### config.mk
export PLATFORM = asap7
export DESIGN_NAME = gpu_bank_arbiter
export DESIGN_NICKNAME = d
export VERILOG_FILES = /design/src/rtl/gpu_bank_arbiter_pkg.sv /design/src/rtl/gpu_bank_arbiter_rr.sv /design/src/rtl/gpu_bank_arbiter.sv
export SDC_FILE = /design/constraint.sdc
export NUM_CORES = 1
export LEC_CHECK = 0
export BUFFER_PORTS_ARGS = -buffer_cell BUFx2_ASAP7_75t_R
export CORE_MARGIN = 1.5
export CORE_UTILIZATION = 52
export CORNER = TC
export CTS_CLUSTER_SIZE = 25
export DETAILED_ROUTE_END_ITERATION = 6
export MAX_ROUTING_LAYER = M5
export PLACE_DENSITY = 0.93
export SETUP_SLACK_MARGIN = 10.0
export SLEW_MARGIN = 20
export SYNTH_ARGS = -nofsm -noshare
export SYNTH_HDL_FRONTEND = slang
export SYNTH_SLANG_ARGS = --single-unit
### constraint.sdc
# times in ps, capacitances in fF
create_clock -name clk -period 1235 [get_ports clk]
set_clock_uncertainty 20 [all_clocks]
set_input_delay 370.5 -clock clk [delete_from_list [all_inputs] [get_ports clk]]
set_output_delay 370.5 -clock clk [all_outputs]
set_load 0.5 [all_outputs]
### src/rtl/gpu_bank_arbiter_pkg.sv
// gpu_pkg: shared widths and address helpers for the gpu_bank register file
// (8 contexts x 32 registers x 64 bits) and its round-robin bank arbiter.
package gpu_pkg;

    localparam int DATA_W       = 64;
    localparam int CTX_W        = 3;
    localparam int REG_W        = 5;
    localparam int NUM_CTX      = 8;
    localparam int REGS_PER_CTX = 32;

    // Flat bank address: context id in the upper bits, register index below.
    typedef logic [CTX_W+REG_W-1:0] bank_addr_t;

    // Builds the flat address ctx*REGS_PER_CTX + reg.
    function automatic bank_addr_t flat_addr(input logic [CTX_W-1:0] ctx_id,
                                             input logic [REG_W-1:0] reg_idx);
        return {ctx_id, reg_idx};
    endfunction

endpackage

### src/rtl/gpu_bank_arbiter_rr.sv
// rr_arbiter: purely combinational round-robin pick. Returns the first
// eligible requester at or after ptr (wrapping) as a one-hot vector plus a
// found flag. The pointer register lives in the parent.
module rr_arbiter #(
    parameter int NUM_REQ = 4,
    parameter int PTR_W   = 2
) (
    input  logic [NUM_REQ-1:0] eligible,
    input  logic [PTR_W-1:0]   ptr,
    output logic [NUM_REQ-1:0] winner,
    output logic               found
);

    logic [PTR_W:0]   slot;
    logic [PTR_W-1:0] idx;

    // Walk the requesters starting at ptr and keep the first eligible one.
    always_comb begin
        winner = '0;
        found  = 1'b0;
        slot   = '0;
        idx    = '0;
        for (int k = 0; k < NUM_REQ; k++) begin
            slot = {1'b0, ptr} + (PTR_W+1)'(k);
            if (slot >= (PTR_W+1)'(NUM_REQ)) begin
                slot = slot - (PTR_W+1)'(NUM_REQ);
            end
            idx = slot[PTR_W-1:0];
            if (!found && eligible[idx]) begin
                winner[idx] = 1'b1;
                found       = 1'b1;
            end
        end
    end

endmodule

### src/rtl/gpu_bank_arbiter.sv
// gpu_bank_arbiter: shares the single gpu_bank port between NUM_REQ
// requesters with round-robin priority. One access per cycle; read data
// returns to the granted requester three cycles after its request is
// sampled. Data/context/register widths come from gpu_pkg.
// Optional build macro GPU_BANK_ARB_STATS_EN adds a saturating stall_cnt.
module gpu_bank_arbiter
    import gpu_pkg::*;
#(
    parameter int NUM_REQ = 4
) (
    input  logic                      clk,
    input  logic                      rst,
    input  logic [NUM_REQ-1:0]        req,
    input  logic [NUM_REQ-1:0]        req_we,
    input  logic [NUM_REQ*CTX_W-1:0]  req_ctx,
    input  logic [NUM_REQ*REG_W-1:0]  req_reg,
    input  logic [NUM_REQ*DATA_W-1:0] req_wdata,
    output logic [NUM_REQ-1:0]        gnt,
    output logic [NUM_REQ-1:0]        rvalid,
    output logic [DATA_W-1:0]         rdata,
    output logic                      bank_read,
    output logic                      bank_write,
    output bank_addr_t                bank_addr,
    output logic [DATA_W-1:0]         bank_wdata,
    input  logic [DATA_W-1:0]         bank_rdata
`ifdef GPU_BANK_ARB_STATS_EN
    ,
    output logic [31:0]               stall_cnt
`endif
);

    localparam int PTR_W = (NUM_REQ > 1) ? $clog2(NUM_REQ) : 1;

    logic [PTR_W-1:0]   ptr;
    logic [PTR_W-1:0]   ptr_next;
    logic [NUM_REQ-1:0] eligible;
    logic [NUM_REQ-1:0] win_oh;
    logic               win_found;
    logic [PTR_W-1:0]   win_idx;
    logic               sel_we;
    logic [CTX_W-1:0]   sel_ctx;
    logic [REG_W-1:0]   sel_reg;
    logic [DATA_W-1:0]  sel_wdata;

    // Read tag pipeline: stage 1 travels with bank_read, stage 2 with bank_rdata.
    logic               tag1_valid;
    logic [PTR_W-1:0]   tag1_idx;
    logic               tag2_valid;
    logic [PTR_W-1:0]   tag2_idx;

    // A requester already holding gnt is skipped so a held req is not granted twice.
    assign eligible = req & ~gnt;

    rr_arbiter #(
        .NUM_REQ (NUM_REQ),
        .PTR_W   (PTR_W)
    ) u_rr (
        .eligible (eligible),
        .ptr      (ptr),
        .winner   (win_oh),
        .found    (win_found)
    );

    // Encode the one-hot winner and mux out its command fields.
    always_comb begin
        win_idx   = '0;
        sel_we    = 1'b0;
        sel_ctx   = '0;
        sel_reg   = '0;
        sel_wdata = '0;
        for (int i = 0; i < NUM_REQ; i++) begin
            if (win_oh[i]) begin
                win_idx   = PTR_W'(i);
                sel_we    = req_we[i];
                sel_ctx   = req_ctx[i*CTX_W +: CTX_W];
                sel_reg   = req_reg[i*REG_W +: REG_W];
                sel_wdata = req_wdata[i*DATA_W +: DATA_W];
            end
        end
    end

    assign ptr_next = (win_idx == PTR_W'(NUM_REQ-1)) ? '0 : win_idx + 1'b1;

    // Register the grant, bank command and pointer; address/data hold when idle.
    always_ff @(posedge clk or posedge rst) begin
        if (rst) begin
            gnt        <= '0;
            bank_read  <= 1'b0;
            bank_write <= 1'b0;
            bank_addr  <= '0;
            bank_wdata <= '0;
            ptr        <= '0;
        end else begin
            gnt        <= win_oh;
            bank_read  <= win_found & ~sel_we;
            bank_write <= win_found & sel_we;
            if (win_found) begin
                bank_addr  <= flat_addr(sel_ctx, sel_reg);
                bank_wdata <= sel_wdata;
                ptr        <= ptr_next;
            end
        end
    end

    // Shift the read tag alongside the bank access so returns find their owner.
    always_ff @(posedge clk or posedge rst) begin
        if (rst) begin
            tag1_valid <= 1'b0;
            tag1_idx   <= '0;
            tag2_valid <= 1'b0;
            tag2_idx   <= '0;
        end else begin
            tag1_valid <= win_found & ~sel_we;
            tag1_idx   <= win_idx;
            tag2_valid <= tag1_valid;
            tag2_idx   <= tag1_idx;
        end
    end

    // Capture bank read data and pulse rvalid to the tagged requester.
    always_ff @(posedge clk or posedge rst) begin
        if (rst) begin
            rvalid <= '0;
            rdata  <= '0;
        end else begin
            rvalid <= '0;
            if (tag2_valid) begin
                rvalid[tag2_idx] <= 1'b1;
                rdata            <= bank_rdata;
            end
        end
    end

`ifdef GPU_BANK_ARB_STATS_EN
    logic stall_hit;

    // A cycle stalls when some eligible requester other than the winner waits.
    assign stall_hit = |(eligible & ~win_oh);

    // Count stalled cycles, saturating at all ones.
    always_ff @(posedge clk or posedge rst) begin
        if (rst) begin
            stall_cnt <= '0;
        end else if (stall_hit && (stall_cnt != 32'hFFFF_FFFF)) begin
            stall_cnt <= stall_cnt + 32'd1;
        end
    end
`endif

endmodule

==> key figures <==
Outcome
  – Status: complete, no violations

STA
  – Final Setup Violations: 0
  – Rel. slew slack: around a quarter
  – Slew @ Worst Pin: 236 ps
  – Final Slew Violations: 0
  – Max Freq: ~1.2 GHz
  – Fin crit share: about two thirds
  – Final total negative setup slack: 0 ps
  – Final hold viol count: 0
  – Clock period minus worst slack: just over 800 ps
  – RSZ-0062 raised after global routing: false

Clocking
  – Clock sink count: between 150 and 200
  – # resized after CTS: 0
  – Clk Latency, worst-skew pair: between 80 and 90 ps
  – Clk buf depth: 2
  – CTS tree: built
  – CTS Root Cell: BUFx4
  – H-tree depth: 4
  – Setup bufs post-CTS: 0
  – Post-CTS Hold Fix Bufs: 0
  – Total CTS buffers: 17
  – Clock slew at reported path FFs: around 16 ps

Drt
  – Number of detailed-route iterations in the first pass: 4
  – Initial drt markers: roughly 390
  – Wire per inst: 2.64 µm
  – Number of routed nets with antenna violations: 0
  – Via density: 7.27
  – Routed wire length: between 4 and 5 mm
  – DRC: 0
  – Routed M4 length: between 700 and 800 µm
  – Vias after detailed routing: ~12,000
  – DRT M2 WL: roughly 1.3 mm
  – M3 WL: between 1.5 and 2 mm

Logic synthesis
  – Yosys top cell by area: DFFASRHQNx1
  – Yosys reg bits: 153
  – Ys async rst share: 100%
  – Most instantiated library cell after synthesis: INVx1
  – Mapped Cells: between 900 and 1,000
  – Unique masters post-synth: 25
  – Commonest cells in the netlist: INVx1, DFFASRHQNx1, BUFx2, OR3x1, AO221x1
  – Post-Syn Area: 125 µm²
  – Main synth FF type: DFFASRHQNx1
  – Warnings from Yosys: 1
  – Top post-synthesis cells by area: DFFASRHQNx1, AO221x1, AO22x1
  – Share of the synthesized area in the top cell type: 46.3%
  – Sequential cell area fraction in the yosys report: a little under half
  – Syn avg cell area: 0.138 µm²

Layout
  – Cell area after layout: between 150 and 200 µm²
  – Area growth syn-to-layout: 39.1%
  – Fill count: 1,176
  – Register area: 58.0 µm²
  – Multi-input combinational cell area: 53.8 µm²
  – Share of layout cells above drive strength 1: a little under half
  – Ant diodes: 0
  – Layout Nets: approximately 1,900
  – Core Util, Final: 73.1%
  – Post-route insts no fill: around 1,600

Global route
  – First-pass GRT wire length: roughly 6.2 mm
  – Largest net degree at the start of global routing: 90
  – All-Layer GR Usage: 18.8%
  – Total congestion overflow: 0
  – Via count of the first global-routing pass: roughly 11,000

Power
  – VDD IR max: around 2000 µV
  – Total power: ~0.87 mW
  – Power density over the cells: 4990 nW/µm²
  – Pleak: 118 nW

Die
  – Core area: about 240 µm²
  – Starting Density: between 50% and 60%
  – Die Height: approximately 19 µm
  – Ports: just over 500
  – Die X: 18.5 µm
  – Full die area: around 340 µm²
  – Cell Rows: 57

Placement
  – PortBufs: roughly 510
  – RePlAce Congestion: 0.646
  – Cell Count Post-Placement: between 1,500 and 2,000
  – DP HPWL: approximately 3.4 mm
  – DP Area: around 170 µm²

Critical path
  – Crit path top cell by count: BUFx3
  – Worst setup SP type: input port
  – Critical path depth: 8
  – Slowest stage delay, CP: ~99 ps
  – Arrival @ worst endpoint: approximately 840 ps
  – Worst setup EP type: register
  – Worst EP required: between 1000 and 1500 ps
  – Delay-heaviest family, CP: buffers and inverters
  – R2R depth: 7
  – Crit path kind: in2reg
  – Buf/Inv on CP: 3
  – Slowest CP cell: AOI221x1
  – Critical path fanouts, max: 56
  – Critical Path, Cell by Cell: BUFx2, BUFx3, AND2x4, AO21x1, AOI221x1, BUFx3, AO22x1, NOR3x1

Hold path
  – Worst min path class: reg2reg
  – Hold Crit Depth: 1

Run
  – Max cap viols: 0
## report_power, final
part / switching (mW) / internal [mW]
Clock: 0.0672 / 0.0668
Sequential: 0.0278 / 0.253
Combinational: 0.215 / 0.240
Total: 0.310 / 0.560
## area by class of cell
class	instances	area share [%]
flip-flops and latches	153	33.3
well taps	114	1.91
clock buffers	18	2.03
repair buffers	522	22.4
clock inverters	14	1.70
inverters	156	3.95
tie cells	153	3.84
multi-input cells	512	30.9
## stage by stage
| step | setup slack, ps | hold slack (ps) |
|---|---|---|
| floorplan | 429 | 26.6 |
| global placement | 360 | 26.7 |
| detailed placement | 355 | 27.0 |
| CTS | 436 | 25.1 |
| global route | 419 | 26.7 |
| finish | 426 | 24.4 |
## cells by family (layout without fill, tap and decap cells)
| kind of cell | Yosys count | after routing | share of synthesized area (%) |
|---|---|---|---|
| AO/OA/AOI/OAI | 300 | 300 | 28.0 |
| buffers and inverters | 242 | 710 | 10.8 |
| AND/OR/NAND/NOR | 212 | 212 | 14.9 |
| flip-flops | 153 | 153 | 46.3 |
| other | 1 | 153 | 0.0349 |
## final timing paths
kind,end,from,slack [ps]
max in group asynchronous,rdata[39],rst,678
min,tag2_idx[0],tag1_idx[0],24
min in group asynchronous,rdata[12],rst,285
max reg2reg,bank_wdata[40],gnt[2],635
max,tag1_valid,req[2],426
min reg2reg,tag2_idx[0],tag1_idx[0],24
## flip-flops by register name, summed over array words and instances (netlist names), 2 cells and up
register and cells:
bank_addr 8, tag1_idx 2, ptr 2, bank_wdata 64
rdata 64, rvalid 4, tag2_idx 2, gnt 4
## routing by layer
layer / up-vias / global-route usage [%] / share of wire, %
M1: 4230 / - / -
M2: 6059 / 30.6 / 30
M3: 1328 / 25.0 / 41
M4: 313 / 8.15 / 18
M5: 0 / 8.53 / 11
M6: 0 / - / 0
M7: - / - / 0
## cells in the final DEF (no fill, tap or decap), types with 10 or more instances in the layout
master / n
AO22x1: 64
TIEHIx1: 153
BUFx10: 16
AND3x1: 62
DFFASRHQNx1: 153
AO21x1: 70
INVx1: 154
AND2x2: 67
AO32x1: 14
OA21x2: 71
BUFx2: 507
BUFx3: 10
OR3x1: 73
AO221x1: 72
(Power assumes the default switching activity.)
